===== config.mk =====
export PLATFORM = asap7
export DESIGN_NAME = pc_gen
export DESIGN_NICKNAME = d
export VERILOG_FILES = /design/src/rtl/pc_gen.sv
export SDC_FILE = /design/constraint.sdc
export NUM_CORES = 1
export LEC_CHECK = 0
export BUFFER_PORTS_ARGS = -buffer_cell BUFx2_ASAP7_75t_R
export CORE_ASPECT_RATIO = 1.75
export CORE_UTILIZATION = 57
export CORNER = BC
export CTS_CLUSTER_DIAMETER = 10
export DETAILED_ROUTE_END_ITERATION = 16
export PLACE_DENSITY = 0.91
export SYNTH_ARGS = -nofsm -noshare
export SYNTH_HDL_FRONTEND = slang
export SYNTH_SLANG_ARGS = --single-unit

===== constraint.sdc =====
# times in ps, capacitances in fF
create_clock -name clk -period 525 [get_ports clk]
set_input_delay 0 -clock clk [delete_from_list [all_inputs] [get_ports clk]]
set_output_delay 0 -clock clk [all_outputs]
set_load 5 [all_outputs]

===== src/rtl/pc_gen.sv =====
// pc_gen: registered fetch-address generator for the F stage of the pipelined core.
// It holds the PC during a stall and buffers one pending redirect until the stall
// ends. It also handles exception entry and eret return, and flags illegal fetch
// addresses.
//
// Ports:
//   clk            system clock, rising edge
//   reset          synchronous reset, active-low
//   stall          hold F stage
//   br_taken       conditional branch in D resolved taken
//   br_offset      sign-extended branch immediate (word offset)
//   j_en, j_index  j/jal in D and its 26-bit index
//   jr_en, jr_addr jr/jalr in D and its forwarded rs value
//   d_pc           PC of the instruction in D (base for branch/jump targets)
//   exc_req        take exception, vector to EXC_VECTOR
//   eret_req, epc  eret committing and its return address
//   pc             current fetch address (register)
//   pc_adel        fetch address misaligned or outside [IMEM_LO, IMEM_HI]
//   redirect_lost  one-cycle pulse: a fresh redirect was dropped while draining a pending one
module pc_gen #(
    parameter logic [31:0] RESET_PC   = 32'h0000_3000,
    parameter logic [31:0] EXC_VECTOR = 32'h0000_4180,
    parameter logic [31:0] IMEM_LO    = 32'h0000_3000,
    parameter logic [31:0] IMEM_HI    = 32'h0000_6ffc
) (
    input  logic        clk,
    input  logic        reset,
    input  logic        stall,
    input  logic        br_taken,
    input  logic [31:0] br_offset,
    input  logic        j_en,
    input  logic [25:0] j_index,
    input  logic        jr_en,
    input  logic [31:0] jr_addr,
    input  logic [31:0] d_pc,
    input  logic        exc_req,
    input  logic        eret_req,
    input  logic [31:0] epc,
    output logic [31:0] pc,
    output logic        pc_adel,
    output logic        redirect_lost
);

    logic        pendValid;
    logic [31:0] pendAddr;

    logic [31:0] dPcPlus4;
    logic [31:0] brTarget;
    logic [31:0] jTarget;
    logic        redir;
    logic [31:0] redirAddr;

    logic [31:0] pcNext;
    logic        pendValidNext;
    logic [31:0] pendAddrNext;
    logic        redirectLostNext;

    // Targets are relative to the redirecting instruction in D, not the fetch PC.
    assign dPcPlus4 = d_pc + 32'd4;
    assign brTarget = dPcPlus4 + {br_offset[29:0], 2'b00};
    assign jTarget  = {dPcPlus4[31:28], j_index, 2'b00};
    assign redir    = jr_en | j_en | br_taken;

    always_comb begin
        redirAddr = brTarget;
        if (jr_en) begin
            redirAddr = jr_addr;
        end else if (j_en) begin
            redirAddr = jTarget;
        end
    end

    always_comb begin
        pcNext           = pc + 32'd4;
        pendValidNext    = pendValid;
        pendAddrNext     = pendAddr;
        redirectLostNext = 1'b0;
        if (exc_req) begin
            pcNext        = EXC_VECTOR;
            pendValidNext = 1'b0;
        end else if (eret_req) begin
            pcNext        = epc;
            pendValidNext = 1'b0;
        end else if (stall) begin
            pcNext = pc;
            if (redir) begin
                // Newest redirect wins; an older buffered one is overwritten.
                pendAddrNext  = redirAddr;
                pendValidNext = 1'b1;
            end
        end else if (pendValid) begin
            // The buffered redirect is older, so it takes this slot and any
            // simultaneous fresh redirect is dropped and reported.
            pcNext           = pendAddr;
            pendValidNext    = 1'b0;
            redirectLostNext = redir;
        end else if (redir) begin
            pcNext = redirAddr;
        end
    end

    always_ff @(posedge clk) begin
        if (!reset) begin
            pc            <= RESET_PC;
            pendValid     <= 1'b0;
            pendAddr      <= 32'h0;
            redirect_lost <= 1'b0;
        end else begin
            pc            <= pcNext;
            pendValid     <= pendValidNext;
            pendAddr      <= pendAddrNext;
            redirect_lost <= redirectLostNext;
        end
    end

    // The core keeps fetching from a bad address; CP0 decides what to do with it.
    assign pc_adel = (pc[1:0] != 2'b00) | (pc < IMEM_LO) | (pc > IMEM_HI);

endmodule


== Word level (Yosys, flattened, before mapping) ==
Cells that the tools add are included.

* Reductions and logical operators: 5
* Equal/unequal tests: 2
* $lt $le $gt $ge: 2
* Muxes and demuxes: 7
* $add $sub $neg: 3
* Bitwise gates (word level): 9

{| class="wikitable"
|+ Operators with widths
! cell !! number
|-
| 2-to-1 mux 32 bit || 6
|-
| adder 32 x 3 -> 32 bit, second input constant || 2
|-
| adder 32 bit || 1
|-
| greater-than comparator 32 x 15 -> 1 bit, second input constant || 1
|-
| less-than comparator 32 x 14 -> 1 bit, second input constant || 1
|-
| 2-to-1 mux 15 bit || 1
|-
| inverter 1 bit || 5
|-
| OR reduction 5 bit || 1
|-
| bitwise OR 1 bit || 4
|-
| AND reduction 4 bit || 1
|-
| OR reduction 4 bit || 1
|-
| inequality test 3 x 1 -> 1 bit, second input constant || 1
|-
| inequality test 2 x 1 -> 1 bit, second input constant || 1
|-
| nonzero test 2 bit || 1
|-
| OR reduction 2 bit || 1
|}

* Word-level logic and storage cells: 33
* Output and inout bits: 34
* Input bits: 162
* Register bits after elaboration: 66

== Depth between registers and ports, before layout ==
Gate-level depths: netlist of run 1.

* Word-level depth: 9
* Gate-level depth with buffers: 17
* Mapped depth without buffers: 16

== Worst setup path after synthesis of run 1 ==
OpenSTA, ideal clock, no wires.

* Kind: reg2reg
* From: register pc[6]
* To: register pc[30]
* Stages on the path, launching flop included: 13
* Setup slack: 112.8 ps
* Clock period less this slack: 412.2 ps
* Data required time: 518.0 ps
* Setup time: 7.0 ps
* Buffers on the path: 0
* Data arrival time: 405.2 ps
* Path through: DFFHQNx1 OR5x1 OR5x1 OR5x1 OR4x1 OR5x1 OR3x2 OR4x1 OR3x1 AND3x1 OR2x2 AO21x1 OA21x2

* Cells in the longest elaborated chain, start to end: 5

{| class="wikitable"
|+ Ends and longest elaborated chain
! what !! line !! text
|-
| from (decl) || 39 || <nowiki>output logic [31:0] pc,</nowiki>
|-
| from (signal assigned) || 109 || <nowiki>pc <= pcNext;</nowiki>
|-
| adder 32 x 3 -> 32 bit || 74 || <nowiki>pcNext = pc + 32'd4;</nowiki>
|-
| 2-to-1 mux 32 bit || 97 || <nowiki>end else if (redir) begin</nowiki>
|-
| 2-to-1 mux 32 bit || 91 || <nowiki>end else if (pendValid) begin</nowiki>
|-
| 2-to-1 mux 32 bit || 84 || <nowiki>end else if (stall) begin</nowiki>
|-
| 2-to-1 mux 32 bit || 81 || <nowiki>end else if (eret_req) begin</nowiki>
|}

Every way passes these cells. The select of a mux whose other input is x is not followed.
A chain may end at the register's enable or synchronous reset.

== Worst setup path in the final report of run 1 ==
* From: register pc[6]
* To: register pc[31]

The elaborated chain is that of the path after synthesis.

==> flow_metrics.tcl, run 1 <==
set metrics [dict create \
    cts_root_buf "BUFx4" \
    fp.dieW_um 13.09 \
    grt.total_usage_pct 13.53 \
    numCtsBuffers 9 \
    syn_area_um2 122.6 \
    p_total_mw 0.7424 \
    whs_ps 1.447 \
    wl_m3_mm 1.728 \
    synth.area.top_cells "DFFHQNx1 16%, XNOR2x2 7.3%, OA211x2 7.0%" \
    ys_ff_latch 66 \
    min_period_ps 449.8 \
    grt_pass1_wl_mm 4.936 \
    via_per_inst 7.744 \
    place.gp.congestion 0.5601 \
    peakVddDrop_mv 5.482 \
    grt_pass1_vias 10590 \
    drv_slew 0 \
    finClkSkew_ps 2.725 \
    reg2reg_to "pc[31]" \
    synth_cells 1099 \
    grt_max_degree 49 \
    initialDrtViolationCount 305 \
    setup_viol 0 \
    leakage_nw 93.93 \
    yosysSeqAreaShare_pct 15.69 \
    start_util_pct 58.07 \
    die-area_um2 280.1 \
    relSlewSlack_pct 45.72 \
    max_freq_mhz 2223 \
    utilization_pct 68.16 \
    r2r_slack_ps 75 \
    finalCritPeriodShare_pct 85.67 \
    grt_overflow_total 0 \
    timing.setup.tns_ps 0 \
    drive_gt1_share_pct 48.37 \
    dp_hpwl_mm 2.510 \
    holdPathEnd "pendAddr[1]" \
    r2r_cells 12 \
    wl_m2_um 939 \
    holdCritPathClass "in2reg" \
    worstSetupPathType "reg2reg" \
    worstMarginPinSlew_ps 173.7 \
    rows 71 \
    area_growth_pct 17.37 \
    finalHoldViolations 0 \
    drc 0 \
    status "finished clean" \
    cts.clk_slew.worst_paths_ps 10 \
    maxCapViolations 0 \
    critPathMaxStageDelay_ps 51 \
    vias 11280 \
    diodes 0 \
    reg2reg_from "pc[6]" \
    clk_latency_ps 48 \
    cp-end-kind "flip-flop" \
    drtPass1Iterations 5 \
    crit_path_start "pc[6]" \
    m4_length_um 345 \
    core_um2 211.2 \
    avgSynthCellArea_um2 0.1116 \
    nNetsFinal 1475 \
    synth_top_cell_by_area "DFFHQNx1" \
    cp-start-kind "flip-flop" \
    p_per_area_nw_per_um2 5158 \
    cpMaxStageDelayCell "OR5x1" \
    synth_nets 1263 \
    cts_setup_buffers 0 \
    avgRoutedWirePerCell_um 2.198 \
    crit_top_cell "OR5x1" \
    htreeDepth 3 \
    worstPathMaxFanout 6 \
    io_pins 196 \
    hp-start "jr_addr[1]" \
    arrival_ps 488 \
    holdPathStages 4 \
    path_cells "OR5x1, OR5x1, OR5x1, OR4x1, OR5x1, OR3x2, OR4x1, OR3x1, XNOR2x2, AOI21x1, AOI221x1, BUFx2" \
    rsz0062_at_grt "false" \
    io_buffers 193 \
    ant_nets 0 \
    totalWireLength_mm 3.203 \
    cts_tree "built" \
    die_h_um 21.40 \
    synth.distinct_cells 37 \
    cts.sinks 66 \
    clockBufferDepth 2 \
    synth_warnings 1 \
    synth_top_area_share_pct 15.69 \
    cp_data_required_time_ps 563 \
]
-- critical path: cells and delay by family (launching register included) --
kind / cells / cell delay [ps]
compound gates: 2 / 22
xor+xnor: 1 / 23
simple gates: 8 / 330
buf+inv: 1 / 17
flops: 1 / 44
-- per-layer routing --
layer	vias to the layer above	share of wire [%]	track usage, %
M5	0	5.9	5.316
M1	4393	-	-
M3	805	54	30.86
M6	0	0	0
M2	5937	29	25.76
M7	-	0	0
M4	148	11	2.891
-- layout by cell type, fill, tap and decap left out, types with 4 or more instances in the layout --
| cell | Yosys | routed |
|---|---|---|
| NAND3x1 | 10 | 10 |
| AND2x2 | 72 | 72 |
| XOR2x2 | 25 | 25 |
| AOI211x1 | 5 | 5 |
| AO21x1 | 87 | 87 |
| AO32x1 | 20 | 20 |
| MAJx2 | 14 | 14 |
| AOI21x1 | 20 | 20 |
| OR2x2 | 40 | 40 |
| OR5x1 | 11 | 11 |
| OAI21x1 | 26 | 26 |
| AO211x2 | 6 | 6 |
| OA21x2 | 52 | 52 |
| OR3x1 | 54 | 54 |
| BUFx2 | 73 | 272 |
| AND3x1 | 53 | 53 |
| OR4x1 | 15 | 15 |
| INVx1 | 97 | 97 |
| DFFHQNx1 | 66 | 66 |
| AND5x1 | 9 | 9 |
| NOR2x1 | 44 | 44 |
| AND4x1 | 43 | 43 |
| AO22x1 | 6 | 6 |
| XNOR2x2 | 56 | 56 |
| NAND2x1 | 74 | 74 |
| OA211x2 | 74 | 74 |
| AOI22x1 | 4 | 4 |
| AO221x1 | 24 | 24 |
| NOR3x1 | 6 | 6 |
| BUFx10 | 0 | 8 |
-- how the worst max path moves through the flow --
stage                   to  slack (ps)  cells after the start
floorplan           pc[30]         113                     12
global placement    pc[30]          92                     12
detailed placement  pc[30]          88                     12
CTS                 pc[31]          83                     12
global route        pc[31]          70                     12
finish              pc[31]          75                     12
-- synthesized netlist by cell type --
cell / n
XNOR2x2: 56
OAI21x1: 26
NOR3x1: 6
MAJx2: 14
AO222x2: 1
OA31x2: 1
AO22x1: 6
AO31x2: 2
NAND2x1: 74
AO32x1: 20
AND5x1: 9
BUFx2: 73
OR4x1: 15
OR5x1: 11
AND2x2: 72
OAI22x1: 2
AO221x1: 24
DFFHQNx1: 66
OA22x2: 3
AOI21x1: 20
AND4x1: 43
AND3x1: 53
INVx1: 97
NOR2x1: 44
FAx1: 2
AOI211x1: 5
OR2x2: 40
AO21x1: 87
OR3x1: 54
AOI221x1: 1
OA21x2: 52
AOI22x1: 4
XOR2x2: 25
AO211x2: 6
OA211x2: 74
NAND3x1: 10
OR3x2: 1
-- logic make-up (layout without fill, tap and decap cells) --
logic type,after synthesis,count (layout),share of synthesized area (%)
AO/OA/AOI/OAI,334,334,31.14
XOR/XNOR,81,81,10.59
adder cells (fa/ha/maj),16,16,1.831
buffers and inverters,170,386,7.799
flip-flops,66,66,15.69
AND/OR/NAND/NOR,432,432,32.94
-- sequential cells by signal, indices dropped and copies added (netlist names) --
signal         count
pc                32
pendValid          1
redirect_lost      1
pendAddr          32
-- power breakdown --
part | switching, mW | total [mW] | internal, mW
Clock | 0.0761 | 0.196 | 0.120
Combinational | 0.156 | 0.330 | 0.174
Sequential | 0.0118 | 0.216 | 0.204
-- per-stage QoR --
step	worst slack, ps	cell area, um2	cells
detailed placement	87.92	135.8	1364
CTS	83.08	143.7	1454
global placement	92.32	135.8	1364
floorplan	112.8	122.6	1099
finish	75.24	143.9	1457
global route	70.21	143.9	1457
-- final cells by class --
cell class	instances	area, um2
Timing Repair Buffer	274	20.02
Clock inverter	1	0.07290
Inverter	97	4.243
Clock buffer	14	2.391
Sequential cell	66	19.25
Fill cell	1115	67.24
Multi-Input combinational cell	863	93.82
Tap cell	142	4.141
-- timing repair --
item,CTS,global route
gates resized for setup,0,0
hold endpoints to repair,45,3
endpoints found under the setup margin,0,0
hold buffers,75,3
Power figures use the tool's default switching activity.
==> inputs of run 2 (changes only) <==
--- a/config.mk
+++ b/config.mk
@@ -11,6 +11,7 @@
 export CORNER = BC
 export CTS_CLUSTER_DIAMETER = 10
 export DETAILED_ROUTE_END_ITERATION = 16
+export MAX_ROUTING_LAYER = M5
 export PLACE_DENSITY = 0.91
 export SYNTH_ARGS = -nofsm -noshare
 export SYNTH_HDL_FRONTEND = slang
==> run 2 against run 1 <==
  * Die area stayed put
  * Critical path depth unchanged
  * Global-route usage grew 3.9 points
  * Largest power group unchanged
  * Critical path type unchanged
  * Combinational power is essentially flat
  * Routed wire length is 0.59% lower
  * Register-to-register slack improved by 8 ps
  * Clock power is 8% higher
==> flow_metrics.tcl, run 2 (same netlist as run 1, synthesis figures left out) <==
set metrics [dict create \
    totalWireLength_mm 3.184 \
    worstSetupPathType "reg2reg" \
    final_cell_mix "270 x BUFx2, 97 x INVx1, 87 x AO21x1" \
    io_buffers 193 \
    finClkSkew_ps 2.699 \
    cp-start-kind "flip-flop" \
    rows 71 \
    peakVddDrop_mv 5.035 \
    grt_max_degree 49 \
    swShare_pct 32.29 \
    worstMarginPinSlew_ps 176.3 \
    start_util_pct 58.07 \
    hold_buffers 73 \
    initialDrtViolationCount 262 \
    max_freq_mhz 2263 \
    drc 0 \
    p_sw_mw 0.2442 \
    grt_pass1_wl_mm 4.939 \
    timing.setup.tns_ps 0 \
    numCtsBuffers 9 \
    via_per_inst 7.692 \
    p_int_mw 0.5121 \
    finalCritPeriodShare_pct 84.18 \
    pwr-share-comb_pct 43.5 \
    seq_power_share_pct 28.6 \
    power_frac_clock_pct 28.0 \
    cts_resized 0 \
    utilization_pct 68.16 \
    cts_tree "built" \
    cp-end-kind "flip-flop" \
    holdCritPathClass "in2reg" \
    htreeDepth 3 \
    diodes 0 \
    fp.dieW_um 13.09 \
    area_growth_pct 17.38 \
    leakage_nw 93.96 \
    dp_cells 1364 \
    finalWorstSetupSlack_ps 83.07 \
    cts_setup_buffers 0 \
    place.gp.congestion 0.6064 \
    drive_gt1_share_pct 48.29 \
    r2r_slack_ps 83 \
    io_pins 196 \
    whs_ps 1.286 \
    min_period_ps 441.9 \
    drtPass1Iterations 4 \
    grt_pass1_vias 10540 \
    avgRoutedWirePerCell_um 2.188 \
    fin_area_um2 143.9 \
    reg_top3 "pc: 32 flops, pendAddr: 32 flops" \
    cp_data_required_time_ps 565 \
    maxCapViolations 0 \
    setup_viol 0 \
    nNetsFinal 1472 \
    grt_overflow_total 0 \
    core_um2 211.2 \
    final_common_cell "BUFx2" \
    p_per_area_nw_per_um2 5254 \
    cts.clk_slew.worst_paths_ps 10 \
    die-area_um2 280.1 \
    drv_slew 0 \
    clockBufferDepth 2 \
    cts.sinks 66 \
    final_cells 1455 \
    place_ws_ps 88.69 \
    cts_root_buf "BUFx4" \
    relSlewSlack_pct 44.90 \
    p_total_mw 0.7563 \
    worstPathMaxFanout 6 \
    die_h_um 21.40 \
    rsz0062_at_grt "false" \
    arrival_ps 482 \
    status "finished clean" \
    clk_latency_ps 48 \
    finalHoldViolations 0 \
    dp_hpwl_mm 2.505 \
    vias 11190 \
    placed_area_um2 135.8 \
    ant_nets 0 \
    grt.total_usage_pct 17.44 \
]
-- run 2: cell types whose count changed in the layout (fill, tap and decap cells not counted), sizes merged --
cell  before  now
BUF      288  287
INV       98   97
-- run 2: critical path, cell delays in order (launching register included) --
cell and delay [ps]:
DFFHQNx1 43, OR5x1 47, OR5x1 51, OR5x1 50
OR4x1 41, OR5x1 44, OR3x2 33, OR4x1 36
OR3x1 26, XNOR2x2 22, AOI21x1 7, AOI221x1 13
BUFx2 16
-- run 2: final timing paths --
path                                   start      endpoint  cells after the start
worst max-delay path                   pc[6]        pc[31]                     12
worst min register to register  pendAddr[28]  pendAddr[28]                      2
worst min-delay path                 d_pc[1]   pendAddr[1]                      4
worst max register to register         pc[6]        pc[31]                     12
-- run 2: power groups by stage --
| stage | clock network [mW] | registers (mW) | logic, mW |
|---|---|---|---|
| detailed placement | 0 | 0.221 | 0.313 |
| global placement | 0 | 0.221 | 0.311 |
| floorplan | 0 | 0.219 | 0.256 |
| finish | 0.211 | 0.216 | 0.329 |
| CTS | 0.210 | 0.216 | 0.326 |
| global route | 0.215 | 0.216 | 0.340 |
-- run 2: layer usage --
metal / wire length [um] / vias to the layer above / global-route usage (%)
M4: 304 / 156 / 1.903
M5: 173 / 0 / 4.673
M2: 978 / 5867 / 27.05
M1: - / 4388 / -
M7: 0 / - / -
M6: 0 / 0 / -
M3: 1728 / 781 / 30.58
-- run 2: final cells by class --
type	instances	area [um2]
Tap cell	142	4.141
Sequential cell	66	19.25
Clock buffer	16	2.697
Fill cell	1133	67.23
Multi-Input combinational cell	863	93.82
Timing Repair Buffer	271	19.80
Inverter	97	4.243
==> inputs of run 3 (changes only) <==
==> constraint.sdc (replaced) <==
# times in ps, capacitances in fF
create_clock -name clk -period 410 [get_ports clk]
set_input_delay 0 -clock clk [delete_from_list [all_inputs] [get_ports clk]]
set_output_delay 0 -clock clk [all_outputs]
set_load 5 [all_outputs]
==> run 3 against run 2 <==
  * Global-route usage is 0.62 points higher
  * Sequential share of layout area is 0.19 points lower
  * Clock skew hardly changed
  * Routed wire length is 2.0% higher
  * Critical path type unchanged
  * Critical endpoint unchanged
  * Largest power group unchanged
==> flow_metrics.tcl, run 3 (same netlist as run 1, synthesis figures left out) <==
set metrics [dict create \
    path_cells "OR5x1, OR5x1, OR5x1, OR4x1, OR5x1, OR3x2, OR4x1, OR3x1, XNOR2x2, AOI21x1, AOI221x1, BUFx2" \
    seq_power_share_pct 28.0 \
    totalWireLength_mm 3.248 \
    p_per_area_nw_per_um2 6765 \
    grt_overflow_total 0 \
    area_growth_pct 19.09 \
    cts.clk_slew.worst_paths_ps 11 \
    finalHoldViolations 0 \
    pwr-share-comb_pct 43.0 \
    worstSetupPathType "reg2reg" \
    arrival_ps 434 \
    final_cell_mix "276 x BUFx2, 97 x INVx1, 87 x AO21x1" \
    place.gp.congestion 0.6138 \
    reg_top3 "pc: 32 flops, pendAddr: 32 flops" \
    power_frac_clock_pct 29.1 \
    cts_resized 0 \
    grt_pass1_wl_mm 5.083 \
    cts_setup_buffers 0 \
    initialDrtViolationCount 303 \
    finalCritPeriodShare_pct 96.01 \
    grt.total_usage_pct 18.06 \
    leakage_nw 96.24 \
    dp_hpwl_mm 2.567 \
    vias 11400 \
    fp.dieW_um 13.09 \
    io_pins 196 \
    worstMarginPinSlew_ps 174.3 \
    swShare_pct 32.95 \
    r2r_slack_ps 16 \
    p_sw_mw 0.3256 \
    diodes 0 \
    ant_nets 0 \
    setup_viol 0 \
    grt_pass1_vias 10760 \
    holdCritPathClass "in2reg" \
    peakVddDrop_mv 8.662 \
    start_util_pct 58.07 \
    maxCapViolations 0 \
    p_int_mw 0.6623 \
    die-area_um2 280.1 \
    drc 0 \
    timing.setup.tns_ps 0 \
    die_h_um 21.40 \
    clockBufferDepth 2 \
    path_delay_family "simple AND/OR/NAND/NOR gates" \
    fin_area_um2 146.0 \
    cts_tree "built" \
    grt_max_degree 49 \
    io_buffers 193 \
    min_period_ps 393.7 \
    timing.critical_path.buf_inv 1 \
    final_common_cell "BUFx2" \
    placed_area_um2 137.1 \
    drv_slew 0 \
    critPathMaxStageDelay_ps 45 \
    status "finished clean" \
    hold_buffers 82 \
    crit_top_cell "OR5x1" \
    fillCellCount 1031 \
    core_um2 211.2 \
    avgRoutedWirePerCell_um 2.199 \
    relSlewSlack_pct 45.54 \
    drive_gt1_share_pct 49.14 \
    finClkSkew_ps 2.716 \
    cp-end-kind "flip-flop" \
    clk_latency_ps 48 \
    nNetsFinal 1494 \
    cp-start-kind "flip-flop" \
    cp_data_required_time_ps 450 \
    drtPass1Iterations 4 \
    rows 71 \
    utilization_pct 69.16 \
    htreeDepth 3 \
    cts.sinks 66 \
    worstPathMaxFanout 5 \
    numCtsBuffers 9 \
    whs_ps 1.677 \
    cpMaxStageDelayCell "DFFHQNx1" \
    via_per_inst 7.717 \
    max_freq_mhz 2540 \
    p_total_mw 0.9880 \
    rsz0062_at_grt "false" \
    cts_root_buf "BUFx4" \
]
==> run 3: changes by cell type in the layout (fill, tap and decap cells not counted) <==
cell,previous run,this run
BUFx3,3,15
BUFx2,270,276
BUFx4f,3,1
BUFx6f,0,2
INVx3,0,2
INVx5,0,2
BUFx12,2,1
BUFx24,0,1
==> run 3: routing by layer <==
metal | up-vias | routed length (um) | global-route usage (%)
M1 | 4432 | - | -
M2 | 5864 | 942 | 27.06
M3 | 921 | 1728 | 31.33
M4 | 181 | 359 | 2.412
M5 | 0 | 218 | 5.887
M6 | 0 | 0 | -
M7 | - | 0 | -
==> run 3: power groups by stage <==
stage	Clock (mW)	Combinational, mW	Sequential, mW
after floorplan	0	0.328	0.280
after global placement	0	0.399	0.282
after detailed placement	0	0.403	0.283
after CTS	0.285	0.422	0.276
after global routing	0.292	0.440	0.277
final	0.287	0.424	0.276
==> run 3: final cells by class <==
type / instances / area (um2) / area share (%)
multi-input combinational: 863 / 93.82 / 64.24
timing repair buffer: 293 / 21.72 / 14.87
sequential: 66 / 19.25 / 13.18
inverter: 97 / 4.243 / 2.905
tap: 142 / 4.141 / 2.835
clock buffer: 12 / 2.522 / 1.727
clock inverter: 4 / 0.3499 / 0.2396
==> run 3: tightest hold or removal path: cells and delay by family <==
kind / cells / cell delay [ps]
AOI/OAI and AO/OA: 2 / 30
buffers and inverters: 3 / 29
==> run 3: through the flow <==
step / cells / setup slack [ps]
2_1_floorplan: 1099 / 1.135
3_3_place_gp: 1378 / 16.97
3_5_place_dp: 1378 / 14.46
4_1_cts: 1476 / 20.71
5_1_grt: 1477 / 9.403
6_report: 1477 / 16.34
==> run 3: worst paths after layout <==
check / startpoint / end / cells past startpoint
worst min register to register: pendAddr[27] / pendAddr[27] / 2
worst min-delay path: jr_addr[15] / pendAddr[15] / 5
worst max-delay path: pc[2] / pc[31] / 12
worst max register to register: pc[2] / pc[31] / 12
